<file path="src/rtl/saph_fpu_pipe.sv">
// rtl/saph_fpu_pipe.sv - fixed-latency pipelined binary32 FPU, FPU-side responder of saph_fpi
//
// Purpose: accepts one request per cycle (d_trig/d_lhs/d_rhs/d_mode) and returns q_trig/q_res
//   exactly LATENCY cycles later, in order. Supports FMUL (RTZ, flush-to-zero), FMIN, FMAX,
//   FSGNJ, FSGNJN, FSGNJX and FABS. Unsupported modes return the canonical quiet NaN.
// Ports:
//   clk, rst_n              clock (rising edge), asynchronous active-low reset
//   d_trig, d_ready         request valid / FPU ready; accepted when both are 1
//   d_lhs, d_rhs, d_mode    binary32 operands and operation select
//   q_trig, q_res           one-cycle result pulse and result (0 while q_trig=0)
//   has_modes               constant bitmap of supported modes

module saph_fpu_pipe #(
  parameter int LATENCY = 3,
  parameter int MODE_W  = 3
) (
  input  logic                   clk,
  input  logic                   rst_n,
  input  logic                   d_trig,
  input  logic [31:0]            d_lhs,
  input  logic [31:0]            d_rhs,
  input  logic [MODE_W-1:0]      d_mode,
  output logic                   d_ready,
  output logic                   q_trig,
  output logic [31:0]            q_res,
  output logic [2**MODE_W-1:0]   has_modes
);

  localparam int          N_MODES = 2**MODE_W;
  // Stage-2 register plus pure delay stages; LATENCY=1 folds everything into one register.
  localparam int          DEPTH   = (LATENCY == 1) ? 1 : LATENCY - 1;
  localparam logic [31:0] QNAN    = 32'h7FC00000;

  localparam logic [MODE_W-1:0] M_FMUL   = MODE_W'(0);
  localparam logic [MODE_W-1:0] M_FMIN   = MODE_W'(1);
  localparam logic [MODE_W-1:0] M_FMAX   = MODE_W'(2);
  localparam logic [MODE_W-1:0] M_FSGNJ  = MODE_W'(3);
  localparam logic [MODE_W-1:0] M_FSGNJN = MODE_W'(4);
  localparam logic [MODE_W-1:0] M_FSGNJX = MODE_W'(5);
  localparam logic [MODE_W-1:0] M_FABS   = MODE_W'(6);

  // Stage-1 result: either a finished value (direct) or a raw product still to normalise.
  typedef struct packed {
    logic               use_prod;
    logic               sign;
    logic signed [9:0]  exp;
    logic [47:0]        prod;
    logic [31:0]        direct;
  } s1_t;

  // Maps a binary32 onto an unsigned key whose order is the total order with -0 < +0.
  function automatic logic [31:0] order_key(input logic [31:0] x);
    return x[31] ? ~x : {1'b1, x[30:0]};
  endfunction

  function automatic s1_t stage1(input logic [31:0] a, input logic [31:0] b,
                                 input logic [MODE_W-1:0] mode);
    s1_t               s;
    logic              a_nan, b_nan, a_inf, b_inf, a_zero, b_zero;
    logic [31:0]       ka, kb;
    logic [47:0]       ma, mb;
    logic signed [9:0] ea, eb;
    s      = '0;
    a_nan  = (a[30:23] == 8'hFF) && (a[22:0] != 23'd0);
    b_nan  = (b[30:23] == 8'hFF) && (b[22:0] != 23'd0);
    a_inf  = (a[30:23] == 8'hFF) && (a[22:0] == 23'd0);
    b_inf  = (b[30:23] == 8'hFF) && (b[22:0] == 23'd0);
    // Exponent field 0 covers both zero and subnormal: subnormals flush to zero.
    a_zero = (a[30:23] == 8'h00);
    b_zero = (b[30:23] == 8'h00);
    ka     = order_key(a);
    kb     = order_key(b);
    ma     = {24'd0, 1'b1, a[22:0]};
    mb     = {24'd0, 1'b1, b[22:0]};
    ea     = {2'b00, a[30:23]};
    eb     = {2'b00, b[30:23]};
    case (mode)
      M_FMUL: begin
        s.sign = a[31] ^ b[31];
        if (a_nan || b_nan || (a_inf && b_zero) || (a_zero && b_inf))
          s.direct = QNAN;
        else if (a_inf || b_inf)
          s.direct = {s.sign, 8'hFF, 23'd0};
        else if (a_zero || b_zero)
          s.direct = {s.sign, 31'd0};
        else begin
          s.use_prod = 1'b1;
          s.prod     = ma * mb;
          s.exp      = ea + eb - 10'sd127;
        end
      end
      M_FMIN: begin
        if (a_nan && b_nan) s.direct = QNAN;
        else if (a_nan)     s.direct = b;
        else if (b_nan)     s.direct = a;
        else                s.direct = (ka < kb) ? a : b;
      end
      M_FMAX: begin
        if (a_nan && b_nan) s.direct = QNAN;
        else if (a_nan)     s.direct = b;
        else if (b_nan)     s.direct = a;
        else                s.direct = (ka > kb) ? a : b;
      end
      M_FSGNJ:  s.direct = {b[31], a[30:0]};
      M_FSGNJN: s.direct = {~b[31], a[30:0]};
      M_FSGNJX: s.direct = {a[31] ^ b[31], a[30:0]};
      M_FABS:   s.direct = {1'b0, a[30:0]};
      default:  s.direct = QNAN;
    endcase
    return s;
  endfunction

  // Normalise, truncate (round-toward-zero), handle overflow/underflow and pack.
  function automatic logic [31:0] stage2(input s1_t s);
    logic signed [9:0] e;
    logic [22:0]       m;
    if (!s.use_prod) return s.direct;
    if (s.prod[47]) begin
      e = s.exp + 10'sd1;
      m = s.prod[46:24];
    end else begin
      e = s.exp;
      m = s.prod[45:23];
    end
    if (e >= 10'sd255)    return {s.sign, 31'h7F7FFFFF};
    else if (e <= 10'sd0) return {s.sign, 31'd0};
    else                  return {s.sign, e[7:0], m};
  endfunction

  logic        accept;
  s1_t         s1_comb;
  logic        s2_vld;
  logic [31:0] s2_res;
  logic        vld_p [DEPTH];
  logic [31:0] res_p [DEPTH];

  assign accept  = d_trig && d_ready;
  assign s1_comb = stage1(d_lhs, d_rhs, d_mode);

  always_ff @(posedge clk or negedge rst_n) begin
    if (!rst_n) d_ready <= 1'b0;
    else        d_ready <= 1'b1;
  end

  generate
    if (LATENCY == 1) begin : g_single
      assign s2_vld = accept;
      assign s2_res = stage2(s1_comb);
    end else begin : g_split
      logic s1_vld;
      s1_t  s1_q;
      always_ff @(posedge clk or negedge rst_n) begin
        if (!rst_n) begin
          s1_vld <= 1'b0;
          s1_q   <= '0;
        end else begin
          s1_vld <= accept;
          s1_q   <= accept ? s1_comb : '0;
        end
      end
      assign s2_vld = s1_vld;
      assign s2_res = stage2(s1_q);
    end
  endgenerate

  // Result is zeroed on entry for empty slots, so q_res is 0 whenever q_trig is 0.
  always_ff @(posedge clk or negedge rst_n) begin
    if (!rst_n) begin
      for (int i = 0; i < DEPTH; i++) begin
        vld_p[i] <= 1'b0;
        res_p[i] <= 32'd0;
      end
    end else begin
      vld_p[0] <= s2_vld;
      res_p[0] <= s2_vld ? s2_res : 32'd0;
      for (int i = 1; i < DEPTH; i++) begin
        vld_p[i] <= vld_p[i-1];
        res_p[i] <= res_p[i-1];
      end
    end
  end

  assign q_trig = vld_p[DEPTH-1];
  assign q_res  = res_p[DEPTH-1];

  always_comb begin
    has_modes = '0;
    for (int n = 0; n < N_MODES; n++) has_modes[n] = (n < 7);
  end

endmodule

</file>
<file path="config.mk">
export PLATFORM = ihp-sg13g2
export DESIGN_NAME = saph_fpu_pipe
export DESIGN_NICKNAME = d
export VERILOG_FILES = /design/src/rtl/saph_fpu_pipe.sv
export SDC_FILE = /design/constraint.sdc
export NUM_CORES = 2
export LEC_CHECK = 0
export BUFFER_PORTS_ARGS = -buffer_cell sg13g2_buf_4
export CORE_AREA = 18 18 476 479
export CTS_BUF_LIST = sg13g2_buf_8
export DETAILED_ROUTE_END_ITERATION = 6
export DIE_AREA = 0 0 494 497
export GPL_ROUTABILITY_DRIVEN = 0
export PLACE_DENSITY = 0.54
export SYNTH_ARGS = -nofsm -noshare
export SYNTH_HDL_FRONTEND = slang
export SYNTH_SLANG_ARGS = --single-unit
</file>
<file path="constraint.sdc">
create_clock -name clk -period 8 [get_ports clk]
set_input_delay 0.4 -clock clk [delete_from_list [all_inputs] [get_ports clk]]
set_output_delay 0.4 -clock clk [all_outputs]
set_load 0.03 [all_outputs]
</file>
# Word level (Yosys, flattened, before mapping)
# Index checks and enable logic that the tools add are counted.
dict set report word_totals {
  out_inout_bits 42
  inputBits 70
  reg_bits 160
}
dict set report op_classes {
  reduce_logical 20
  mux 29
  eq_ne 8
  bitwise 4
  addsub 3
  n_mul 1
  magnitude_cmp 4
}
# op count
set op_table {}
lappend op_table {{32-bit two-way mux} 15}
lappend op_table {{32-bit one-hot mux with 7 select lines} 1}
lappend op_table {{58-bit two-way mux} 3}
lappend op_table {{92-bit two-way mux} 1}
lappend op_table {{32-bit inverter} 2}
lappend op_table {{31-bit two-way mux} 2}
lappend op_table {{60-bit two-way mux} 1}
lappend op_table {{24-bit by 24-bit multiplier with 48-bit output} 1}
lappend op_table {{23-bit zero test} 2}
lappend op_table {{23-bit nonzero test} 2}
lappend op_table {{32-bit > comparator} 1}
lappend op_table {{32-bit < comparator} 1}
lappend op_table {{23-bit two-way mux} 1}
lappend op_table {{10-bit two-way mux} 2}
lappend op_table {{8-bit == test, second input constant} 2}
lappend op_table {{8-bit zero test} 2}
lappend op_table {{10-bit by 2-bit adder with 10-bit output, second input constant} 1}
lappend op_table {{10-bit by 9-bit greater-or-equal comparator with 1-bit output, second input constant} 1}
lappend op_table {{10-bit by 1-bit less-or-equal comparator with 1-bit output, second input constant} 1}
lappend op_table {{9-bit by 7-bit subtractor with 10-bit output, second input constant} 1}
lappend op_table {{8-bit by 8-bit adder with 9-bit output} 1}
lappend op_table {{3-bit == test, second input constant} 3}
lappend op_table {{1-bit logical AND} 8}
lappend op_table {{3-bit by 2-bit == test with 1-bit output, second input constant} 2}
lappend op_table {{other kinds (6)} 12}

# Logic depth before layout (Yosys ltp)
dict set report depth {
  depth_word 9
  mapped_depth 39
  mapped_depth_nobuf 29
}

# Worst setup path after synthesis
# No wires, ideal clock.
dict set report synth_path {
  kind {input port to flip-flop}
  startpoint {input port d_lhs[2]}
  endpoint {register g_split.s1_q[77] in the netlist's numbering}
  n_path_buf 9
  setup_ns 0.124
  required_ns 7.876
  arrival_time_ns 4.204
  cell_stages 37
  slack_ns 3.672
  cell_sequence {buf_4 buf_8 buf_4 nand2_1 o21ai_1 xor2_1 buf_1 mux2_1 buf_1 nand3b_1 buf_2 xnor2_1 nand3_1 buf_1 a21o_1 a221oi_1 a21oi_1 a21o_1 a221oi_1 nand3b_1 a221oi_1 or4_1 nand3_1 buf_2 nand3_1 a22oi_1 nand4_1 nand2_1 a22oi_1 buf_4 o21ai_1 a22oi_1 o21ai_1 o21ai_1 nand2_1 xnor2_1 nor2_1}
}
dict set report synth_between {
  elab_chain_cells 8
  word_cells_on_any_way 15
}
# element line
set synth_rtl {}
lappend synth_rtl {{start, declared} 20} ;# input logic [31:0] d_lhs,
lappend synth_rtl {{branches (longest 5 deep; another with 24-bit by 24-bit multiplier with 48-bit output)} -}
lappend synth_rtl {{58-bit two-way mux (*)} 80} ;# if (a_nan || b_nan || (a_inf && b_zero) || (a_zero && b_inf))
lappend synth_rtl {{60-bit two-way mux (*)} 77} ;# case (mode)
lappend synth_rtl {{92-bit two-way mux (*)} 158} ;# s1_q <= accept ? s1_comb : '0;
lappend synth_rtl {{end signal, assigned} 158}
lappend synth_rtl {{end, declared} 151} ;# s1_t s1_q;
# Every way passes the cells marked *.

# Final worst setup path
dict set report layout_path {
  startpoint {input port d_rhs[1]}
  endpoint {register g_split.s1_q[79] in the netlist's numbering}
}
dict set report layout_between {
  elab_chain_cells 8
  word_cells_on_any_way 15
}
# element line
set layout_rtl {}
lappend layout_rtl {{start, declared} 21} ;# input logic [31:0] d_rhs,
lappend layout_rtl {{branches (longest 5 deep; another with 24-bit by 24-bit multiplier with 48-bit output)} -}
lappend layout_rtl {{58-bit two-way mux (*)} 80}
lappend layout_rtl {{60-bit two-way mux (*)} 77}
lappend layout_rtl {{92-bit two-way mux (*)} 158}
# Marks and branches as above.

==> qor.txt <==
RR Startpoint -> g_split.s1_q[79]
Synth Warn # -> 1
Die span in x -> 494 um
Count of different cell masters after synthesis -> 38
R2R Setup Slk -> 5.60 ns
Required @ worst endpoint -> 8.13 ns
Setup TNS -> 0 ns
CP Max Fanout -> 7
Nets -> 5740
Startpoint types -> input port
Leading area contributor after synthesis -> xnor2_1
Minimum clock period -> 5.67 ns
Reg2reg path depth -> 13
Worst-margin pin slew -> 0.693 ns
Top-count cell post-synth -> nand2_1
CP Class -> in -> reg
Worst Setup End Kind -> flip-flop
# DRC -> 0
Cell mode on critical path -> a221oi_1
Hold WC Path Type -> reg -> reg
Seq/Total Area, Yosys -> 10.8%
Post-synth top area share -> 17.8%
Status -> finished clean
Crit-path max cell delay -> 0.32 ns
Final WL -> 160 mm
Largest family of logic cells by synthesized area -> simple AND/OR/NAND/NOR gates
Final Hold Fails -> 0
Cell family with most CP delay -> compound AO/OA/AOI/OAI gates
Synth-to-layout area growth -> 0.128%
Crit path from -> d_rhs[1]
Clk_skew -> 0.00296 ns
Post-synth top cells -> 918 x nand2_1, 765 x xnor2_1, 622 x o21ai_1
CP max stage cell -> nor4_1
Starting Density -> 29.8%
Later-pin clock latency in the skew report -> 0.26 ns
Hold-fix buffers, CTS -> 0
Synth area leaders -> xnor2_1 18%, dfrbpq_1 11%, nand2_1 11%
Die Y -> 497 um
H-tree depth -> 5
Multiplexer share of the synthesized area -> 2.01%
Area of the die -> 0.246 sq mm
CTS resizes -> 0
Crit path depth -> 32
Setup repair bufs after CTS -> 0
Compound-Gate Fraction of Synth Area -> 21.7%
IO Pins -> 112
Antenna diode count -> 0
Detailed-router iteration count before antenna repair -> 5
Synth Area per Inst -> 11.0 sq um
GRT Total Usage -> 8.07%
MaxCap Viol Count -> 0
Initial antenna violation count -> 1
Mapped Cells -> 5695
Core area -> 0.209 sq mm
Relative slew slack -> 72.3%
Xor/xnor share of the synthesized area -> 24.0%
Peak Freq -> 176 MHz
IO Port Bufs -> 103
N_taps -> 0
Via count -> 36700
Initial DRC Count -> 2425
Root Buffer Master -> buf_8
Period utilization -> 70.9%
Global-route wire length before repair -> 240 mm
Max-slew violation count -> 0
Unrepaired setup endpoints after global routing -> false
Total CTS buffers -> 41
Global route total overflow -> 0
CTS Buffer Depth -> 3
Simple-gate share of the synthesized area -> 31.1%
Vias in the first global route -> 35000
Reg2reg end -> res_p[35]
Row cnt -> 121
CP bufs+invs -> 3
Post-DP HPWL -> 136 mm
Post-DR wirelength/cell -> 28.1 um
Max-fanout violation count -> 0
CTS tree -> built
Share of post-route cells with drive strength above 1 -> 2.76%
CP endpoint -> g_split.s1_q[79]
Worst-path clk slew -> 0.03 ns
CTS sink cnt -> 137
# setup viols final -> 0
Most used DFF post-synth -> dfrbpq_1
Largest net degree at the start of global routing -> 9
Syn Std Cell Area -> 0.0624 sq mm
Seq cells post-synth -> 137
Detail Route Antenna Nets -> 0
Via density -> 6.46
Worst Path Arrival -> 5.80 ns
[routing by layer]
layer   vias up  GRT usage [%]  wire length (um)
Metal3     1083           13.3             71900
Metal1    18800              -                 -
Metal2    16800           19.2             80100
Metal5        -              0                77
Metal4        8          0.270              8100
[state kept, by name, indices dropped and copies added, names as in the netlist]
signal          flops
q_res              32
vld_p               1
res_p              32
g_split.s1_vld      1
g_split.s1_q       69
q_trig              1
d_ready             1
[worst min-delay path by stage]
stage                         start         to  slack [ns]  depth (start not counted)
after floorplan           res_p[32]   q_res[0]        0.18                          0
after global placement    res_p[43]  q_res[11]        0.18                          0
after detailed placement  res_p[50]  q_res[18]        0.18                          0
after CTS                 res_p[63]  q_res[31]        0.19                          0
after global routing      res_p[52]  q_res[20]        0.19                          0
final                     res_p[63]  q_res[31]        0.19                          0
[placed cells by master (no fill, tap or decap), types with 2 or more instances in the layout]
cell type | netlist | final
xor2_1 | 265 | 265
nor3_2 | 2 | 2
or2_1 | 149 | 149
a21o_1 | 125 | 125
buf_8 | 32 | 41
and4_1 | 17 | 17
mux2_1 | 69 | 69
buf_1 | 398 | 426
nor2_1 | 465 | 465
inv_1 | 159 | 182
nand3b_1 | 28 | 28
o21ai_1 | 622 | 622
a221oi_1 | 89 | 89
nor3_1 | 72 | 72
a21oi_1 | 340 | 340
nand2b_1 | 137 | 137
a21oi_2 | 6 | 6
and3_1 | 35 | 35
nand4_1 | 83 | 83
nor2b_1 | 103 | 103
nand3_1 | 100 | 100
nor4_1 | 28 | 28
tiehi | 1 | 8
nand2_2 | 2 | 2
or3_1 | 26 | 26
buf_4 | 52 | 103
or4_1 | 4 | 4
nand2_1 | 918 | 918
xnor2_1 | 765 | 765
a22oi_1 | 169 | 169
and2_1 | 171 | 171
dfrbpq_1 | 137 | 137
[metrics by stage]
stage | hold WS (ns) | cell area [sq um] | worst slack, ns | utilization (%) | cells
6_report | 0.190 | 62500 | 2.33 | 29.9 | 5691
5_1_grt | 0.191 | 62500 | 1.76 | 29.9 | 5691
4_1_cts | 0.190 | 62500 | 2.29 | 29.9 | 5691
3_5_place_dp | 0.184 | 61400 | 2.04 | 29.3 | 5627
3_3_place_gp | 0.184 | 61400 | 2.13 | 29.3 | 5627
2_1_floorplan | 0.184 | 62500 | 3.67 | - | 5702
[worst register-to-register path, stage by stage (launching register included)]
cell and delay [ns]:
dfrbpq_1 0.26, nand2_1 0.12, or2_1 0.14, nor2_1 0.18, nand3_1 0.17, nor2_1 0.12, xnor2_1 0.11, o21ai_1 0.08
a21oi_1 0.26, buf_1 0.22, buf_1 0.17, buf_1 0.16, buf_1 0.18, a21oi_1 0.09
[logic make-up (layout without fill, tap and decap cells)]
logic type	Yosys count	count (layout)
other cells	2	9
compound gates	1352	1352
flops	137	137
buf+inv	763	752
mux	69	69
xor+xnor	1030	1030
simple gates	2342	2342
[area by class of cell]
type                            count  area (sq um)
Clock buffer                       41           967
Fill cell                       14600        147000
Inverter                          159           865
Clock inverter                     23           125
Tie cell                            9          65.3
Timing Repair Buffer              529          4590
Multi-Input combinational cell   4793         49200
Sequential cell                   137          6710
Power is left out: the tool's default activity adds up to more than one toggle a clock period on the data nets, which glitch-free logic cannot reach.
